==> config.mk <==
export PLATFORM = asap7
export DESIGN_NAME = mem_arbiter
export DESIGN_NICKNAME = d
export VERILOG_FILES = /design/src/rtl/mem_arbiter.sv
export SDC_FILE = /design/constraint.sdc
export NUM_CORES = 1
export LEC_CHECK = 0
export BUFFER_PORTS_ARGS = -buffer_cell BUFx2_ASAP7_75t_R
export CAP_MARGIN = 20
export CORE_ASPECT_RATIO = 2
export CORE_MARGIN = 1.2
export CORE_UTILIZATION = 54
export CORNER = TC
export CTS_CLUSTER_DIAMETER = 8
export CTS_CLUSTER_SIZE = 12
export DETAILED_ROUTE_END_ITERATION = 10
export HOLD_SLACK_MARGIN = 3.0
export PLACE_DENSITY = 0.95
export SLEW_MARGIN = 20
export SYNTH_ARGS = -nofsm -noshare
export SYNTH_HDL_FRONTEND = slang
export SYNTH_SLANG_ARGS = --single-unit
export TNS_END_PERCENT = 30
==> constraint.sdc <==
# times in ps, capacitances in fF
create_clock -name clk -period 720 [get_ports clk]
set_input_delay 108 -clock clk [delete_from_list [all_inputs] [get_ports clk]]
set_output_delay 108 -clock clk [all_outputs]
set_load 1 [all_outputs]
==> src/rtl/mem_arbiter.sv <==
// rtl/mem_arbiter.sv - three-port arbiter onto one synchronous single-port RAM
module mem_arbiter #(
    parameter int ADDR_W = 8,
    parameter int DATA_W = 8
) (
    input  logic              clk,
    input  logic              rst_n,
    input  logic              ld_req,
    input  logic              ld_we,
    input  logic [ADDR_W-1:0] ld_addr,
    input  logic [DATA_W-1:0] ld_wdata,
    output logic              ld_ack,
    output logic [DATA_W-1:0] ld_rdata,
    input  logic              dm_req,
    input  logic              dm_we,
    input  logic [ADDR_W-1:0] dm_addr,
    input  logic [DATA_W-1:0] dm_wdata,
    output logic              dm_ack,
    output logic [DATA_W-1:0] dm_rdata,
    input  logic              if_req,
    input  logic [ADDR_W-1:0] if_addr,
    output logic              if_ack,
    output logic [DATA_W-1:0] if_rdata,
    output logic              mem_en,
    output logic              mem_we,
    output logic [ADDR_W-1:0] mem_addr,
    output logic [DATA_W-1:0] mem_wdata,
    input  logic [DATA_W-1:0] mem_rdata,
    output logic              busy
);

    typedef enum logic [1:0] {S_IDLE, S_ISSUE, S_RESP} state_t;
    typedef enum logic [1:0] {OWN_NONE, OWN_LD, OWN_DM, OWN_IF} owner_t;

    state_t            state, state_next;
    owner_t            owner, grant;
    logic              rr_last_if;
    logic              op_we;
    logic              sel_we;
    logic [ADDR_W-1:0] sel_addr;
    logic [DATA_W-1:0] sel_wdata;
    logic [DATA_W-1:0] ld_rdata_q, dm_rdata_q, if_rdata_q;

    // Loader always wins at IDLE; DM/IF ties go to whichever did not go last.
    always_comb begin
        grant     = OWN_NONE;
        sel_we    = 1'b0;
        sel_addr  = mem_addr;
        sel_wdata = mem_wdata;
        if (ld_req) begin
            grant = OWN_LD;
        end else if (dm_req && if_req) begin
            grant = rr_last_if ? OWN_DM : OWN_IF;
        end else if (dm_req) begin
            grant = OWN_DM;
        end else if (if_req) begin
            grant = OWN_IF;
        end
        case (grant)
            OWN_LD: begin
                sel_we    = ld_we;
                sel_addr  = ld_addr;
                sel_wdata = ld_wdata;
            end
            OWN_DM: begin
                sel_we    = dm_we;
                sel_addr  = dm_addr;
                sel_wdata = dm_wdata;
            end
            OWN_IF: begin
                sel_addr  = if_addr;
            end
            default: ;
        endcase
    end

    always_comb begin
        state_next = state;
        case (state)
            S_IDLE:  if (grant != OWN_NONE) state_next = S_ISSUE;
            S_ISSUE: state_next = S_RESP;
            S_RESP:  state_next = S_IDLE;
            default: state_next = S_IDLE;
        endcase
    end

    always_ff @(posedge clk) begin
        if (!rst_n) state <= S_IDLE;
        else        state <= state_next;
    end

    always_ff @(posedge clk) begin
        if (!rst_n) begin
            owner      <= OWN_NONE;
            rr_last_if <= 1'b1;
            op_we      <= 1'b0;
            mem_en     <= 1'b0;
            mem_we     <= 1'b0;
            mem_addr   <= '0;
            mem_wdata  <= '0;
            ld_rdata_q <= '0;
            dm_rdata_q <= '0;
            if_rdata_q <= '0;
        end else begin
            case (state)
                S_IDLE: begin
                    if (grant != OWN_NONE) begin
                        owner     <= grant;
                        op_we     <= sel_we;
                        mem_en    <= 1'b1;
                        mem_we    <= sel_we;
                        mem_addr  <= sel_addr;
                        mem_wdata <= sel_wdata;
                    end
                end
                S_ISSUE: begin
                    mem_en <= 1'b0;
                    mem_we <= 1'b0;
                    if (owner == OWN_DM) rr_last_if <= 1'b0;
                    if (owner == OWN_IF) rr_last_if <= 1'b1;
                end
                S_RESP: begin
                    // RAM data is live during RESP; keep a copy so rdata holds afterwards.
                    if (!op_we) begin
                        case (owner)
                            OWN_LD:  ld_rdata_q <= mem_rdata;
                            OWN_DM:  dm_rdata_q <= mem_rdata;
                            OWN_IF:  if_rdata_q <= mem_rdata;
                            default: ;
                        endcase
                    end
                    owner <= OWN_NONE;
                end
                default: ;
            endcase
        end
    end

    assign ld_ack   = (state == S_RESP) && (owner == OWN_LD);
    assign dm_ack   = (state == S_RESP) && (owner == OWN_DM);
    assign if_ack   = (state == S_RESP) && (owner == OWN_IF);
    assign ld_rdata = (ld_ack && !op_we) ? mem_rdata : ld_rdata_q;
    assign dm_rdata = (dm_ack && !op_we) ? mem_rdata : dm_rdata_q;
    assign if_rdata = (if_ack && !op_we) ? mem_rdata : if_rdata_q;
    assign busy     = (state != S_IDLE);

endmodule
==> impl_metrics.ini, run 1 <==
[status]
status = finished clean

[setup_path]
critical_path.startpoint = state[0]
crit-reg2reg-launch = state[0]
end_kind = output port
critPathKind = flop to output port
critPathCapture = ld_rdata[7]
crit_fanout = 24
r2r_cells = 4
rr_endpoint = ld_rdata_q[7]
reg2reg_slack_ps = 381
startpoint_type = flop
cp_data_arrival_time_ps = 397
required_ps = 612

[synthesis]
syn-num-nets = 314
synth_top_cell_by_area = DFFHQNx1
yosysUniqueCellTypes = 25
ys_top_cells_by_area = DFFHQNx1 (41%), OA211x2 (15%), NAND2x1 (11%)
yosysSeqAreaShare = 0.405
synth_warnings = 1
synth_common_cells = DFFHQNx1 (48), OA211x2 (45), NAND2x1 (43)
syn_area_per_cell_sq_um = 0.133
yosysMostFrequentCell = DFFHQNx1
synth-seq-cells = 48
yosys_most_used_dff = DFFHQNx1
synth_top_area_frac = 0.405
synth_cells = 259
synth_area_sq_um = 34.5
synth-async-reset-ratio = 0

[global_routing]
gr-total-overflow = 0
grt_pass1_vias = 2656
grt_use_total = 0.0801
grt_max_degree = 50
grt_pass1_wl_um = 1190

[timing]
slew_viol_final = 0
final.setup.tns_ps = 0
slew_headroom = 0.421
worst_pin_slew_ps = 185
setup_viol = 0
fmax_mhz = 1980
fin_crit_sh = 0.702
rsz0062_at_grt = false
min_period_ps = 505
finClkSkew_ps = 4.01
hold_viol = 0

[route]
first_iter_violations = 41
wirelength_um = 729
wl_m2_um = 232
via_per_inst = 6.36
drc = 0
dr.pass1.iters = 3
top_layer_used = M5
postRouteAntennaNets = 0
dr_wl_m4_um = 70
vias = 2721
m3WireLength_um = 372
routedWlPerCell_um = 1.70

[cells_and_area]
final_cells = 428
area_growth_pct = 24.5
fin_nets = 400
diodes = 0
drive_above_1_share = 0.578

[clock_network]
ctsResizeCount = 0
cts.sinks = 48
clk_pin_slew_ps = 27
clock_latency_ps = 58
numCtsBuffers = 5
clk_path_buf_depth = 2
cts_hold_buf = 0
cts_tree = built
h-tree-depth = 2
post-cts-setup-buffer-count = 0
root_buffer = BUFx4

[placed_design]
gp_congestion = 0.512
dp.cells = 420
hpwl_um = 577
io_buffers = 100

[die]
core_region_area_sq_um = 61.6
ios = 101
core.rowCount = 41
dieHeight_um = 13.7
die_w_um = 8.05
design.die.area_sq_um = 110
start_util = 0.561

[power_and_ir_drop]
pwr-share-comb = 0.220
peakVddDrop_uv = 3680
p_switching_mw = 0.0454
p_int_mw = 0.124
swShare = 0.268
total_power_mw = 0.169
p_clk_frac = 0.247
p_leak_nw = 38.9
power_frac_seq = 0.532
power_density_nw_per_um2 = 3940

[hold_path]
min_path_type = flop to flop

[flow_run]
cap_violations = 0
## kinds of logic after synthesis
logic type	share of synthesized area
buf+inv	0.0912
flops	0.405
compound gates	0.318
simple gates	0.185
## worst min-delay path by stage
stage	cells after the start	slack, ps	startpoint	end
CTS	2	67	mem_we	mem_we
floorplan	2	69	mem_we	mem_we
detailed placement	2	67	mem_we	mem_we
global route	2	68	mem_we	mem_we
finish	2	67	mem_we	mem_we
global placement	2	67	mem_we	mem_we
## routing by layer
layer | global-route usage | vias to the layer above
M1 | - | 1094
M2 | 0.142 | 1428
M3 | 0.167 | 150
M4 | 0.0368 | 49
M5 | 0.0458 | 0
M6 | 0 | 0
M7 | 0 | -
## critical path, stage by stage (launching register included)
cell      delay [ps]
DFFHQNx1          98
INVx2             31
OR5x1            116
NAND2x1           43
OA21x2            29
BUFx2             20
## cell usage in the layout (no fill, tap or decap), drive strengths merged, types with 2 or more instances in the layout
| master | synthesis | final |
|---|---|---|
| NAND2 | 43 | 43 |
| INV | 26 | 26 |
| AO222 | 8 | 8 |
| AND4 | 4 | 4 |
| DFFHQN | 48 | 48 |
| AO21 | 11 | 11 |
| OAI21 | 4 | 4 |
| OR3 | 2 | 2 |
| OA21 | 26 | 26 |
| BUF | 21 | 108 |
| OR5 | 3 | 3 |
| OA211 | 45 | 45 |
| NAND3 | 2 | 2 |
| AND3 | 3 | 3 |
| AND2 | 9 | 9 |
## area by class of cell
type / instances / area, sq um
sequential: 48 / 14.0
fill: 341 / 18.6
timing repair buffer: 100 / 7.29
inverter: 26 / 1.17
clock buffer: 8 / 0.773
tap: 82 / 2.39
multi-input combinational: 164 / 17.4
## state kept, by name (all words and copies together), names as in the netlist
signal      count
dm_rdata_q      8
if_rdata_q      8
ld_rdata_q      8
mem_addr        8
mem_wdata       8
owner           2
state           2
mem_en          1
mem_we          1
op_we           1
rr_last_if      1
## metrics by stage
step / hold slack (ps) / worst slack (ps) / util / cell area (sq um)
4_1_cts: 67.2 / 213 / 0.698 / 43.0
3_5_place_dp: 67.3 / 284 / 0.686 / 42.2
3_3_place_gp: 67.4 / 287 / 0.686 / 42.2
2_1_floorplan: 69.2 / 397 / - / 34.5
6_report: 67.1 / 215 / 0.698 / 43.0
5_1_grt: 68.4 / 196 / 0.698 / 43.0
## power by group through the flow
stage	registers (mW)	clock network, mW	logic, mW
floorplan	0.0922	0	0.0269
CTS	0.0902	0.0421	0.0376
finish	0.0902	0.0419	0.0373
global placement	0.0934	0	0.0370
global route	0.0905	0.0446	0.0394
detailed placement	0.0935	0	0.0374
(Power assumes the default switching activity.)
==> run 2, diff against run 1 <==
--- a/config.mk
+++ b/config.mk
@@ -9,13 +9,13 @@
 export CAP_MARGIN = 20
 export CORE_ASPECT_RATIO = 2
 export CORE_MARGIN = 1.2
-export CORE_UTILIZATION = 54
+export CORE_UTILIZATION = 51
 export CORNER = TC
 export CTS_CLUSTER_DIAMETER = 8
 export CTS_CLUSTER_SIZE = 12
 export DETAILED_ROUTE_END_ITERATION = 10
 export HOLD_SLACK_MARGIN = 3.0
-export PLACE_DENSITY = 0.95
+export PLACE_DENSITY = 0.92
 export SLEW_MARGIN = 20
 export SYNTH_ARGS = -nofsm -noshare
 export SYNTH_HDL_FRONTEND = slang
==> constraint.sdc (replaced) <==
# times in ps, capacitances in fF
create_clock -name clk -period 529 [get_ports clk]
set_input_delay 79.35 -clock clk [delete_from_list [all_inputs] [get_ports clk]]
set_output_delay 79.35 -clock clk [all_outputs]
set_load 1 [all_outputs]
==> impl_metrics.ini, run 2 (synthesized netlist as in run 1, its figures left out) <==
[clock_network]
clk_path_buf_depth = 2
clk_pin_slew_ps = 28
cts.sinks = 48
numCtsBuffers = 5
root_buffer = BUFx4
h-tree-depth = 2
ctsResizeCount = 0
cts_hold_buf = 0
post-cts-setup-buffer-count = 0
clock_latency_ps = 58
cts_tree = built

[global_routing]
m3_usage = 0.164
grtUsagem4 = 0.0405
gr-total-overflow = 0
grtUsagem2 = 0.134
busiest_layer = M3
grt_max_degree = 50
grt_pass1_vias = 2723
grt_use_total = 0.0773
grt_pass1_wl_um = 1160

[hold_path]
min_path_type = input pin to flop

[placed_design]
io_buffers = 100
dp.cells = 422
gp_congestion = 0.498
hpwl_um = 570

[die]
ios = 101
die_w_um = 8.22
core.rowCount = 42
dieHeight_um = 14.0
design.die.area_sq_um = 115
core_region_area_sq_um = 64.9
start_util = 0.532

[setup_path]
critPathSlowestCell = OR5x1
startpoint_type = flop
cp_data_arrival_time_ps = 396
end_kind = output port
critPathKind = flop to output port
required_ps = 450
cp_num_buf_inv = 2
crit_fanout = 24
path_cells = INVx2, OR5x1, NAND2x1, OA21x2, BUFx2
crit_family = simple AND/OR/NAND/NOR gates
cpPeakStageDelay_ps = 116

[power_and_ir_drop]
power_density_nw_per_um2 = 6090
peakVddDrop_uv = 4230
p_leak_nw = 40.2
total_power_mw = 0.267

[route]
via_per_inst = 6.24
drc = 0
dr.pass1.iters = 3
vias = 2683
routedWlPerCell_um = 1.67
wirelength_um = 720
first_iter_violations = 30
postRouteAntennaNets = 0

[cells_and_area]
nFillCells = 369
fin_nets = 400
utilization = 0.675
final_cells = 430
area_growth_pct = 26.8
multi_input_area_sq_um = 17.4
final_cell_mix = BUFx2 (100), DFFHQNx1 (48), OA211x2 (45), NAND2x1 (43), OA21x2 (26)
diodes = 0
drive_above_1_share = 0.578
final_common_cell = BUFx2
seqCellArea_sq_um = 14.0

[timing]
hold_viol = 0
rsz0062_at_grt = false
min_period_ps = 476
fmax_mhz = 2100
final.setup.tns_ps = 0
slew_viol_final = 0
worst_pin_slew_ps = 186
setup_viol = 0
fin_crit_sh = 0.899
finClkSkew_ps = 3.48
slew_headroom = 0.419

[status]
status = finished clean

[flow_run]
cap_violations = 0
==> run 2: cell count changes in the layout (fill, tap and decap cells not counted) <==
cell / before / now
BUFx24: 0 / 2
BUFx2: 102 / 100
==> run 2: area by class of cell <==
class,instances,share of cell area
multi-input combinational,164,0.397
tap,84,0.0559
inverter,26,0.0266
clock buffer,8,0.0343
timing repair buffer,100,0.167
sequential,48,0.320
==> run 2: power by group <==
group / internal [mW] / total (mW) / switching (mW)
sequential: 0.117 / 0.123 / 0.00598
combinational: 0.0277 / 0.0507 / 0.0230
clock: 0.0581 / 0.0933 / 0.0352
==> run 2: per-layer routing <==
metal  vias up  routed length (um)
M7           -                   0
M6           0                   0
M5           0                  46
M4          47                  77
M3         154                 362
M2        1388                 233
M1        1094                   -
==> run 2: final timing paths <==
kind,from,end,slack [ps],cells after the start
max,state[0],ld_rdata[0],53,5
min,mem_rdata[3],if_rdata_q[3],57,2
max reg2reg,state[0],ld_rdata_q[0],191,4
min reg2reg,mem_we,mem_we,69,2
==> run 2: per-stage QoR <==
stage	instance area, sq um	worst slack (ps)	hold WS (ps)
3_5_place_dp	42.3	121	70.3
4_1_cts	43.8	53.8	56.2
6_report	43.8	53.3	57.3
2_1_floorplan	34.5	235	69.2
3_3_place_gp	42.3	127	67.0
5_1_grt	43.8	37.1	54.2
==> run 3, diff against run 2 <==
--- a/config.mk
+++ b/config.mk
@@ -9,13 +9,13 @@
 export CAP_MARGIN = 20
 export CORE_ASPECT_RATIO = 2
 export CORE_MARGIN = 1.2
-export CORE_UTILIZATION = 51
+export CORE_UTILIZATION = 46
 export CORNER = TC
 export CTS_CLUSTER_DIAMETER = 8
 export CTS_CLUSTER_SIZE = 12
 export DETAILED_ROUTE_END_ITERATION = 10
 export HOLD_SLACK_MARGIN = 3.0
-export PLACE_DENSITY = 0.92
+export PLACE_DENSITY = 0.88
 export SLEW_MARGIN = 20
 export SYNTH_ARGS = -nofsm -noshare
 export SYNTH_HDL_FRONTEND = slang
==> constraint.sdc (replaced) <==
# times in ps, capacitances in fF
create_clock -name clk -period 410 [get_ports clk]
set_input_delay 61.5 -clock clk [delete_from_list [all_inputs] [get_ports clk]]
set_output_delay 61.5 -clock clk [all_outputs]
set_load 1 [all_outputs]
==> impl_metrics.ini, run 3 (synthesized netlist as in run 1, its figures left out) <==
[timing]
hold_slack_ps = 41.4
slew_viol_final = 0
min_period_ps = 372
setup_viol = 0
rsz0062_at_grt = false
worst_pin_slew_ps = 139
slew_headroom = 0.565
finClkSkew_ps = 3.11
final.setup.tns_ps = 0
fmax_mhz = 2690
hold_viol = 0
fin_crit_sh = 0.906

[hold_path]
hold_depth = 2
min_path_type = input pin to flop

[die]
design.die.area_sq_um = 125
die_w_um = 8.53
core_region_area_sq_um = 71.9
core.rowCount = 44
start_util = 0.481
dieHeight_um = 14.7
ios = 101

[clock_network]
clk_pin_slew_ps = 26
root_buffer = BUFx4
cts_tree = built
cts.sinks = 48
cts_hold_buf = 0
ctsResizeCount = 0
clk_path_buf_depth = 2
h-tree-depth = 2
post-cts-setup-buffer-count = 0
numCtsBuffers = 5
clock_latency_ps = 57

[power_and_ir_drop]
total_power_mw = 0.298
peakVddDrop_uv = 1740
p_leak_nw = 39.8
power_density_nw_per_um2 = 6820

[route]
via_per_inst = 6.10
routedWlPerCell_um = 1.66
vias = 2678
dr.pass1.iters = 4
wirelength_um = 728
postRouteAntennaNets = 0
drc = 0
first_iter_violations = 79

[cells_and_area]
drive_above_1_share = 0.584
diodes = 0
final_cell_mix = BUFx2 (102), DFFHQNx1 (48), OA211x2 (45), NAND2x1 (43), OA21x2 (26)
fin_nets = 405
utilization = 0.607
nFillCells = 395
final_common_cell = BUFx2
area_growth_pct = 26.3

[setup_path]
startpoint_type = flop
end_kind = output port
r2r_cells = 5
critPathKind = flop to output port
required_ps = 349
cp_data_arrival_time_ps = 310
crit_fanout = 24

[global_routing]
grt_max_degree = 50
grt_use_total = 0.0751
grt_pass1_wl_um = 1190
gr-total-overflow = 0
grt_pass1_vias = 2674

[placed_design]
io_buffers = 100
hpwl_um = 581
gp_congestion = 0.516

[flow_run]
cap_violations = 0

[status]
status = finished clean
==> run 3: critical path: stages, from the launching register on <==
cell	delay (ps)
DFFHQNx1	70
INVx1	21
OR5x1	49
BUFx3	40
NAND2x1	25
OA21x2	24
BUFx2	18
==> run 3: area by class of cell <==
cell class,instances,area (sq um),share of cell area
Clock buffer,8,0.773,0.0177
Inverter,26,1.17,0.0267
Multi-Input combinational cell,164,17.4,0.399
Sequential cell,48,14.0,0.321
Tap cell,88,2.57,0.0588
Timing Repair Buffer,105,7.73,0.177
==> run 3: per-stage QoR <==
stage	area, sq um	setup WS (ps)	cells
after detailed placement	42.8	105	431
after CTS	43.6	37.9	439
after global placement	42.8	113	431
after floorplan	34.5	134	259
after global routing	43.6	25.8	439
final	43.6	38.4	439
==> run 3: worst paths after layout <==
| path | slack (ps) | startpoint | end |
|---|---|---|---|
| worst max-delay path | 38 | owner[1] | ld_rdata[1] |
| worst max register to register | 155 | state[0] | mem_wdata[0] |
| worst min-delay path | 41 | mem_rdata[6] | ld_rdata_q[6] |
| worst min register to register | 70 | mem_we | mem_we |
==> run 3: layer usage <==
| layer | wire length [um] | track usage | share of wire |
|---|---|---|---|
| M4 | 89 | 0.0450 | 0.12 |
| M6 | 0 | 0 | 0 |
| M7 | 0 | 0 | 0 |
| M2 | 223 | 0.131 | 0.31 |
| M5 | 54 | 0.0424 | 0.074 |
| M3 | 361 | 0.151 | 0.50 |
==> run 3: power by group <==
| group | switching (mW) | internal [mW] |
|---|---|---|
| clock network | 0.0418 | 0.0314 |
| logic | 0.0312 | 0.0363 |
| registers | 0.00637 | 0.150 |
